===== config.mk =====
export PLATFORM = ihp-sg13g2
export DESIGN_NAME = mips_multicycle_control
export DESIGN_NICKNAME = d
export VERILOG_FILES = /design/src/rtl/mips_multicycle_control.sv
export SDC_FILE = /design/constraint.sdc
export NUM_CORES = 1
export LEC_CHECK = 0
export ABC_CLOCK_PERIOD_IN_PS = 1400
export BUFFER_PORTS_ARGS = -buffer_cell sg13g2_buf_1
export CORE_AREA = 25 25 88 91
export CTS_BUF_LIST = sg13g2_buf_4
export CTS_CLUSTER_DIAMETER = 120
export DETAILED_ROUTE_END_ITERATION = 8
export DIE_AREA = 0 0 113 116
export PLACE_DENSITY_LB_ADDON = 0.12
export SLEW_MARGIN = 20
export SYNTH_ARGS = -nofsm -noshare
export SYNTH_HDL_FRONTEND = slang
export SYNTH_SLANG_ARGS = --single-unit
export TNS_END_PERCENT = 30

===== constraint.sdc =====
create_clock -name clk -period 1.4 [get_ports clk]
set_clock_uncertainty 0.2 [all_clocks]
set_input_delay 0.28 -clock clk [delete_from_list [all_inputs] [get_ports clk]]
set_output_delay 0.28 -clock clk [all_outputs]
set_load 0.02 [all_outputs]

===== src/rtl/mips_multicycle_control.sv =====
// mips_multicycle_control
// Main control FSM for the multi-cycle MIPS datapath. It sequences
// fetch / decode / execute / memory / writeback over one shared ALU and
// one shared memory port. The only stall source is the mem_ready handshake.
//
// Ports:
//   clk          rising-edge system clock
//   rst_n        asynchronous active-low reset (aborts any instruction)
//   opcode[5:0]  instr[31:26], sampled and latched in DECODE
//   mem_ready    memory completes the current access this cycle
//   pc_write     unconditional PC load (gated by mem_ready in FETCH)
//   pc_write_beq PC load if ALU zero=1
//   pc_write_bne PC load if ALU zero=0
//   iord         memory address select: 0=PC, 1=ALUOut
//   mem_read     memory read strobe
//   mem_write    memory write strobe
//   ir_write     instruction register load (gated by mem_ready in FETCH)
//   mem_to_reg   register write data: 1=MDR, 0=ALUOut
//   reg_dst      destination register: 1=rd, 0=rt
//   reg_write    register file write enable
//   alu_src_a    ALU A: 0=PC, 1=regA
//   alu_src_b    ALU B: 00=regB, 01=4, 10=ext imm, 11=imm<<2
//   pc_source    PC source: 00=ALU result, 01=ALUOut, 10=jump target
//   alu_op[2:0]  ALUOp to alu_control_unit
//   illegal_op   one-cycle pulse in DECODE for an unsupported opcode
//   state_o[3:0] state encoding for debug:
//                0 IDLE, 1 FETCH, 2 DECODE, 3 MEMADR, 4 MEMRD, 5 MEMWB,
//                6 MEMWR, 7 EXEC, 8 ALUWB, 9 IEXEC, 10 IWB, 11 BRANCH, 12 JUMP

module mips_multicycle_control #(
  parameter int RESET_VECTOR_HOLD = 1
) (
  input  logic       clk,
  input  logic       rst_n,
  input  logic [5:0] opcode,
  input  logic       mem_ready,
  output logic       pc_write,
  output logic       pc_write_beq,
  output logic       pc_write_bne,
  output logic       iord,
  output logic       mem_read,
  output logic       mem_write,
  output logic       ir_write,
  output logic       mem_to_reg,
  output logic       reg_dst,
  output logic       reg_write,
  output logic       alu_src_a,
  output logic [1:0] alu_src_b,
  output logic [1:0] pc_source,
  output logic [2:0] alu_op,
  output logic       illegal_op,
  output logic [3:0] state_o
);

  typedef enum logic [3:0] {
    IDLE   = 4'd0,
    FETCH  = 4'd1,
    DECODE = 4'd2,
    MEMADR = 4'd3,
    MEMRD  = 4'd4,
    MEMWB  = 4'd5,
    MEMWR  = 4'd6,
    EXEC   = 4'd7,
    ALUWB  = 4'd8,
    IEXEC  = 4'd9,
    IWB    = 4'd10,
    BRANCH = 4'd11,
    JUMP   = 4'd12
  } state_t;

  localparam logic [3:0] HOLD_LAST = 4'(RESET_VECTOR_HOLD - 1);

  localparam logic [5:0] OP_RTYPE = 6'b000000;
  localparam logic [5:0] OP_J     = 6'b000010;
  localparam logic [5:0] OP_BEQ   = 6'b000100;
  localparam logic [5:0] OP_BNE   = 6'b000101;
  localparam logic [5:0] OP_ADDI  = 6'b001000;
  localparam logic [5:0] OP_ADDIU = 6'b001001;
  localparam logic [5:0] OP_SLTI  = 6'b001010;
  localparam logic [5:0] OP_SLTIU = 6'b001011;
  localparam logic [5:0] OP_ANDI  = 6'b001100;
  localparam logic [5:0] OP_ORI   = 6'b001101;
  localparam logic [5:0] OP_LUI   = 6'b001111;
  localparam logic [5:0] OP_LW    = 6'b100011;
  localparam logic [5:0] OP_LBU   = 6'b100100;
  localparam logic [5:0] OP_LHU   = 6'b100101;
  localparam logic [5:0] OP_SB    = 6'b101000;
  localparam logic [5:0] OP_SH    = 6'b101001;
  localparam logic [5:0] OP_SW    = 6'b101011;

  state_t     state;
  logic [3:0] hold_cnt;
  logic [5:0] op_q;

  function automatic logic is_load(input logic [5:0] op);
    return (op == OP_LW) || (op == OP_LBU) || (op == OP_LHU);
  endfunction

  function automatic logic is_store(input logic [5:0] op);
    return (op == OP_SW) || (op == OP_SB) || (op == OP_SH);
  endfunction

  function automatic logic is_imm_alu(input logic [5:0] op);
    return (op == OP_ADDI) || (op == OP_ADDIU) || (op == OP_ANDI) ||
           (op == OP_ORI)  || (op == OP_SLTI)  || (op == OP_SLTIU) ||
           (op == OP_LUI);
  endfunction

  function automatic logic [2:0] imm_alu_op(input logic [5:0] op);
    logic [2:0] r;
    case (op)
      OP_ANDI:           r = 3'b100;
      OP_ORI:            r = 3'b101;
      OP_SLTI, OP_SLTIU: r = 3'b110;
      default:           r = 3'b000;
    endcase
    return r;
  endfunction

  // The opcode is captured on the DECODE cycle so later states (load vs
  // store, immediate ALU op, beq vs bne) never depend on the live IR bus.
  always_ff @(posedge clk or negedge rst_n) begin
    if (!rst_n) begin
      state    <= IDLE;
      hold_cnt <= 4'd0;
      op_q     <= 6'd0;
    end else begin
      case (state)
        IDLE: begin
          if (hold_cnt >= HOLD_LAST) begin
            state    <= FETCH;
            hold_cnt <= 4'd0;
          end else begin
            hold_cnt <= hold_cnt + 4'd1;
          end
        end
        FETCH: begin
          if (mem_ready) state <= DECODE;
        end
        DECODE: begin
          op_q <= opcode;
          if (opcode == OP_RTYPE)                     state <= EXEC;
          else if (is_load(opcode) || is_store(opcode)) state <= MEMADR;
          else if (opcode == OP_BEQ || opcode == OP_BNE) state <= BRANCH;
          else if (opcode == OP_J)                    state <= JUMP;
          else if (is_imm_alu(opcode))                state <= IEXEC;
          else                                        state <= FETCH;
        end
        MEMADR: state <= is_store(op_q) ? MEMWR : MEMRD;
        MEMRD:  if (mem_ready) state <= MEMWB;
        MEMWB:  state <= FETCH;
        MEMWR:  if (mem_ready) state <= FETCH;
        EXEC:   state <= ALUWB;
        ALUWB:  state <= FETCH;
        IEXEC:  state <= IWB;
        IWB:    state <= FETCH;
        BRANCH: state <= FETCH;
        JUMP:   state <= FETCH;
        default: state <= FETCH;
      endcase
    end
  end

  // Outputs decode straight from the state register; FETCH additionally
  // gates the PC/IR loads with mem_ready so a stalled fetch is harmless.
  always_comb begin
    pc_write     = 1'b0;
    pc_write_beq = 1'b0;
    pc_write_bne = 1'b0;
    iord         = 1'b0;
    mem_read     = 1'b0;
    mem_write    = 1'b0;
    ir_write     = 1'b0;
    mem_to_reg   = 1'b0;
    reg_dst      = 1'b0;
    reg_write    = 1'b0;
    alu_src_a    = 1'b0;
    alu_src_b    = 2'b00;
    pc_source    = 2'b00;
    alu_op       = 3'b000;
    illegal_op   = 1'b0;
    case (state)
      FETCH: begin
        mem_read  = 1'b1;
        alu_src_b = 2'b01;
        ir_write  = mem_ready;
        pc_write  = mem_ready;
      end
      DECODE: begin
        alu_src_b  = 2'b11;
        illegal_op = !((opcode == OP_RTYPE) || is_load(opcode) ||
                       is_store(opcode) || (opcode == OP_BEQ) ||
                       (opcode == OP_BNE) || (opcode == OP_J) ||
                       is_imm_alu(opcode));
      end
      MEMADR: begin
        alu_src_a = 1'b1;
        alu_src_b = 2'b10;
      end
      MEMRD: begin
        mem_read = 1'b1;
        iord     = 1'b1;
      end
      MEMWB: begin
        reg_write  = 1'b1;
        mem_to_reg = 1'b1;
      end
      MEMWR: begin
        mem_write = 1'b1;
        iord      = 1'b1;
      end
      EXEC: begin
        alu_src_a = 1'b1;
        alu_op    = 3'b010;
      end
      ALUWB: begin
        reg_write = 1'b1;
        reg_dst   = 1'b1;
      end
      IEXEC: begin
        alu_src_a = 1'b1;
        alu_src_b = 2'b10;
        alu_op    = imm_alu_op(op_q);
      end
      IWB: begin
        reg_write = 1'b1;
        alu_op    = imm_alu_op(op_q);
      end
      BRANCH: begin
        alu_src_a    = 1'b1;
        alu_op       = 3'b001;
        pc_source    = 2'b01;
        pc_write_beq = (op_q == OP_BEQ);
        pc_write_bne = (op_q == OP_BNE);
      end
      JUMP: begin
        pc_write  = 1'b1;
        pc_source = 2'b10;
      end
      default: ;
    endcase
  end

  assign state_o = state;

endmodule

==> key figures, run 1 <==
Global route
  • First-pass GRT wire length: 5.80 mm
  • Vias in the first global route: 987
  • Grt total ovfl: 0
  • Initial antenna violation count: 0
  • Tot GR Track Use: 3.92%
  • Largest net degree at the start of global routing: 9

Route
  • Routed length on Metal2: 2.08 mm
  • Drt total wl: 3.84 mm
  • DR pass1 iterations: 4
  • First DRT Iteration DRCs: 46
  • DR WL Metal4: 74 um
  • Via count: 934
  • Antenna-violating nets left: 0
  • Via-per-instance ratio: 5.66
  • DR WL/cell: 23.3 um
  • Top sig layer: Metal4
  • Metal3 WL: 1.69 mm
  • # DRC: 0

Synthesis
  • Avg Synthesized Cell Area: 14.1 um2
  • Synth Register Bits: 10
  • Syn. warnings: 1
  • Synth top area cells: dfrbpq_1 32%, mux2_1 7.0%, nand2b_1 5.3%
  • Cell area after synthesis: 0.00155 mm2
  • Post-synth cell types: 27
  • Yosys top cell area share: 31.5%
  • Mapped Cells: 110
  • Seq/Total Area, Yosys: 31.5%
  • Yosys top cell by area: dfrbpq_1
  • Syn nets: 119

Layout
  • Diodes inserted: 0
  • Syn-to-layout area delta: 33.1%
  • # nets final: 176
  • Commonest non-fill, non-tap cell in the layout: buf_1
  • Most frequent cells in the layout: 39 x buf_1, 13 x buf_2, 9 x nor2_1
  • Fraction of layout cells with a size suffix above 1: 29.1%

STA
  • Post-route minimum period: 1.44 ns
  • Post-route clock period utilization: 103%
  • Slew Limit Headroom: 90.5%
  • Unrepaired setup endpoints after global routing: true
  • Max-fanout violation count: 0
  • Fmax: 694 MHz
  • Slew Viols, Final: 0
  • Worst Max-Slew Pin Slew: 0.237 ns
  • WHS: 0.127 ns
  • Worst setup margin: -0.0408 ns
  • # setup viols final: 3
  • Final hold vios: 0

Critical path
  • R2R Setup Slk: 0.22 ns
  • Crit path DAT: 0.96 ns
  • Required @ worst endpoint: 0.92 ns
  • Critical Path End Type: output pin
  • Critical path class: reg2out
  • Maximum fanout along the worst path: 4
  • CP Launch Type: flip-flop
  • Worst Reg-to-Reg Cells: 6

Floorplan
  • Die Ht: 116 um
  • I/O pin total: 32
  • Row cnt: 17
  • Full die area: 0.0131 mm2
  • Die width: 113 um
  • Core Area: 0.00401 mm2
  • Initial core utilization: 38.8%
  • Num tapcells: 0

Placement
  • Placer congestion estimate: 0.513
  • Final HPWL DP: 3.17 mm
  • I/O Buffers: 31

Outcome
  • Status: finished with violations
  • Violated checks: setup timing

Power
  • Clock power frac: 7.5%
  • P_leak: 0.130 uW
  • Max rail drop VDD: 8940 uV
  • Pint: 1170 uW
  • Part of the power in combinational logic: 55.9%
  • Switch share: 37.6%
  • Cell Pwr Density: 904 mW/mm2
  • Switching power: 704 uW
  • Tot Pwr: 1870 uW
  • Seq pwr share: 36.6%

Run
  • Max-cap violations: 0

Worst hold path
  • Hold Path Depth: 2
  • Hold Path Class: reg2reg

CTS
  • Clock Sinks: 10
  • Post-CTS Hold Fix Bufs: 0
  • Max Buffers Root-to-Sink: 2
  • Clk Latency, worst-skew pair: 0.17 ns
  • Clk slew on worst S/H paths: 0.04 ns
  • CTS tree: done
  • CTS root buffer: buf_4
  • H-tree lvl count: 1
  • CTS Buf Count: 3
-- layout make-up --
class | count | area [um2]
fill | 258 | 1940
timing repair buffer | 56 | 486
inverter | 7 | 39.9
clock buffer | 3 | 43.5
sequential | 10 | 504
multi-input combinational | 89 | 996
-- synth_stat cells --
master    count
a21o_1        5
a21oi_1       6
a221oi_1      2
a22oi_1       2
and2_1        2
buf_16        1
buf_4         2
buf_8         1
dfrbpq_1     10
inv_1         7
mux2_1        6
nand2_1       4
nand2_2       1
nand2b_1      9
nand2b_2      2
nand3_1       1
nand3b_1      3
nor2_1       11
nor2_2        3
nor2b_1       4
nor2b_2       1
nor3_1        7
nor4_1        3
nor4_2        1
o21ai_1       7
or2_1         7
xnor2_1       2
-- timing repair --
action                                  CTS  global route
pin swaps                                 2             7
endpoints found under the hold margin     0             0
endpoints found under the setup margin   15            13
resized for setup                        20            16
setup buffers                             4             7
-- worst max-delay path, stage by stage (launching register included) --
cell	delay [ns]
dfrbpq_2	0.19
or2_1	0.16
nand2b_1	0.12
or2_1	0.13
o21ai_1	0.09
buf_2	0.12
-- stage by stage --
stage	utilization, %	TNS (ns)	setup WS [ns]	cells	cell area (um2)
after detailed placement	45.2	0	0.0149	151	1810
after global placement	45.2	0	0.0316	151	1810
after global routing	51.6	-0.527	-0.0979	165	2070
final	51.6	-0.0621	-0.0408	165	2070
after CTS	48.3	-0.0192	-0.00855	158	1940
after floorplan	-	0	0.0376	110	1560
-- routing by layer --
layer / up-vias / track usage, %
Metal5: - / 0
Metal4: 0 / 0
Metal3: 24 / 6.24
Metal2: 416 / 9.77
Metal1: 494 / -
-- final timing paths --
check                        endpoint        from
max                         alu_op[0]     op_q[4]
min                           op_q[1]     op_q[1]
max reg2reg                   op_q[1]  state_o[2]
min reg2reg                   op_q[1]     op_q[1]
max in group asynchronous     op_q[1]       rst_n
min in group asynchronous  state_o[0]       rst_n
-- power groups by stage --
stage | sequential, uW | combinational [uW] | clock (uW)
6_report | 685 | 1050 | 140
5_1_grt | 702 | 1150 | 154
4_1_cts | 687 | 933 | 141
3_5_place_dp | 673 | 873 | 0
3_3_place_gp | 671 | 869 | 0
2_1_floorplan | 678 | 653 | 0
-- cells by family (layout without fill, tap and decap cells) --
family                    Yosys count  count (layout)  share of synthesized area, %
DFF                                10              10                          31.5
AOI/OAI and AO/OA                  22              22                          14.9
muxes                               6               6                          7.00
xor gates and xnor gates            2               2                          1.87
buffers and inverters              11              66                          8.75
and+or+nand+nor                    59              59                          35.9
-- sequential cells by signal, indices dropped and copies added (netlist names) --
register,cells
op_q,6
state_o,4
(Power assumes the default switching activity.)
==> run 2: changes to the inputs <==
Settings changed: PLACE_DENSITY from default to 0.7, PLACE_DENSITY_LB_ADDON 0.12 to default.
==> key figures, run 2 (synthesis gave the netlist of run 1 again) <==
Global route
  • Grt total ovfl: 0
  • Tot GR Track Use: 3.98%
  • Vias in the first global route: 933
  • First-pass GRT wire length: 5.86 mm
  • Initial antenna violation count: 0
  • Largest net degree at the start of global routing: 9

Power
  • Switching power: 694 uW
  • P_leak: 0.134 uW
  • Part of the power in combinational logic: 54.7%
  • Switch share: 38.0%
  • Pint: 1130 uW
  • Cell Pwr Density: 896 mW/mm2
  • Seq pwr share: 37.8%
  • Clock power frac: 7.5%
  • Max rail drop VDD: 6990 uV

Floorplan
  • Row cnt: 17
  • I/O pin total: 32
  • Core Area: 0.00401 mm2
  • Die Ht: 116 um
  • Initial core utilization: 38.8%
  • Num tapcells: 0
  • Die width: 113 um
  • Full die area: 0.0131 mm2

Critical path
  • CP Buf/Inv Count: 1
  • Crit path DAT: 0.95 ns
  • Critical Path End Type: output pin
  • CP Launch Type: flip-flop
  • Slowest library cell on the worst path: dfrbpq_2
  • Critical Path Start: op_q[4]
  • CP most frequent cell: or2_1
  • Maximum fanout along the worst path: 3
  • Worst path depth: 5
  • Crit path capture: alu_op[0]
  • CP max stage delay: 0.19 ns
  • Critical path's top delay family: simple AND/OR/NAND/NOR gates
  • Critical path class: reg2out
  • R2R Path End: op_q[2]
  • Required @ worst endpoint: 0.92 ns
  • R2R Setup Slk: 0.22 ns
  • Critical R2R Launch: state_o[1]
  • Worst Reg-to-Reg Cells: 5
  • CP cell instances: or2_1 > nand2b_1 > or2_1 > o21ai_1 > buf_2

CTS
  • CTS Buf Count: 3
  • CTS root buffer: buf_4
  • Post-CTS Hold Fix Bufs: 0
  • H-tree lvl count: 1
  • Clock Sinks: 10
  • Clk Latency, worst-skew pair: 0.17 ns
  • CTS tree: done
  • Clk slew on worst S/H paths: 0.04 ns
  • Max Buffers Root-to-Sink: 2

Layout
  • Cell Count, Final, Fillers Out: 166
  • Number of flip-flops in the largest register: 6
  • Commonest non-fill, non-tap cell in the layout: buf_1
  • Fraction of layout cells with a size suffix above 1: 28.9%
  • Syn-to-layout area delta: 30.9%
  • Diodes inserted: 0
  • Fillcell total: 244
  • # nets final: 177
  • Most frequent cells in the layout: 36 x buf_1, 19 x buf_2, 9 x nor2_1
  • Sequential cell area: 503 um2
  • Most flop-heavy register: op_q
  • Area of the multi-input gates: 978 um2

Route
  • Via count: 964
  • Via-per-instance ratio: 5.81
  • DR pass1 iterations: 4
  • Drt total wl: 3.88 mm
  • DR WL/cell: 23.3 um
  • First DRT Iteration DRCs: 65
  • Antenna-violating nets left: 0
  • # DRC: 0

Placement
  • Final HPWL DP: 3.09 mm
  • Place WS: -0.0339 ns
  • I/O Buffers: 31
  • Placed Cells: 151
  • Placer congestion estimate: 0.532

Run
  • Max-cap violations: 0

STA
  • # setup viols final: 3
  • Post-route minimum period: 1.43 ns
  • Unrepaired setup endpoints after global routing: true
  • Final hold vios: 0
  • Max-fanout violation count: 0
  • Setup TNS: -0.0897 ns
  • Worst Max-Slew Pin Slew: 0.247 ns
  • Worst setup margin: -0.0344 ns
  • Fmax: 697 MHz
  • Post-route clock period utilization: 102%
  • Slew Limit Headroom: 90.2%
  • Slew Viols, Final: 0

Outcome
  • Status: finished with violations
  • Violated checks: setup timing

Worst hold path
  • Hold Path Class: in2async
## run 2: cell types whose count changed in the layout (fill, tap and decap cells not counted)
cell	delta
buf_2	+6
buf_1	-3
buf_8	-2
dfrbpq_1	+1
dfrbpq_2	-1
nand2b_1	+1
nand2b_2	-1
nor4_1	+1
nor4_2	-1
or2_1	+1
or2_2	-1
## run 2: power groups by stage
stage / registers, uW / logic (uW) / clock network (uW)
2_1_floorplan: 678 / 653 / 0
3_3_place_gp: 674 / 832 / 0
3_5_place_dp: 679 / 845 / 0
4_1_cts: 687 / 920 / 141
5_1_grt: 704 / 1100 / 152
6_report: 690 / 998 / 138
## run 2: what timing repair did
item                                    CTS  global route
pin swaps                                 4             8
gates resized for setup                  21            15
setup buffers                             5             7
hold endpoints to repair                  0             0
endpoints found under the setup margin   15            14
## run 2: metal layers
metal	vias to the layer above	global-route usage, %	wire (um)
Metal1	501	-	-
Metal2	441	11.0	2200
Metal3	22	5.49	1570
Metal4	0	0	112
Metal5	-	0	0
## run 2: per-stage QoR
step	hold slack [ns]	power [uW]	instance area [um2]	utilization [%]
finish	0.112	1830	2040	50.8
global route	0.118	1950	2040	50.8
CTS	0.112	1750	1930	48.2
detailed placement	0.123	1520	1790	44.7
global placement	0.119	1510	1790	44.7
floorplan	0.0984	1330	1560	-
## run 2: worst min path at each step
| stage | from | to | slack [ns] | cells past startpoint |
|---|---|---|---|---|
| after floorplan | op_q[1] | op_q[1] | 0.1 | 2 |
| after global placement | op_q[5] | op_q[5] | 0.12 | 1 |
| after detailed placement | op_q[5] | op_q[5] | 0.12 | 1 |
| after CTS | rst_n | state_o[2] | 0.11 | 1 |
| after global routing | rst_n | state_o[2] | 0.12 | 1 |
| final | rst_n | state_o[2] | 0.11 | 1 |
## run 2: layout make-up
cell class / instances / share of cell area (%)
Clock buffer: 3 / 2.14
Inverter: 7 / 1.96
Multi-Input combinational cell: 89 / 48.0
Sequential cell: 10 / 24.7
Timing Repair Buffer: 57 / 23.2
## run 2: worst reg2reg max path, stage delays in order (launching register included)
cell and delay [ns]:
dfrbpq_2 0.22, buf_1 0.09, nor2b_2 0.13, nand2_2 0.09, buf_1 0.17, mux2_1 0.17
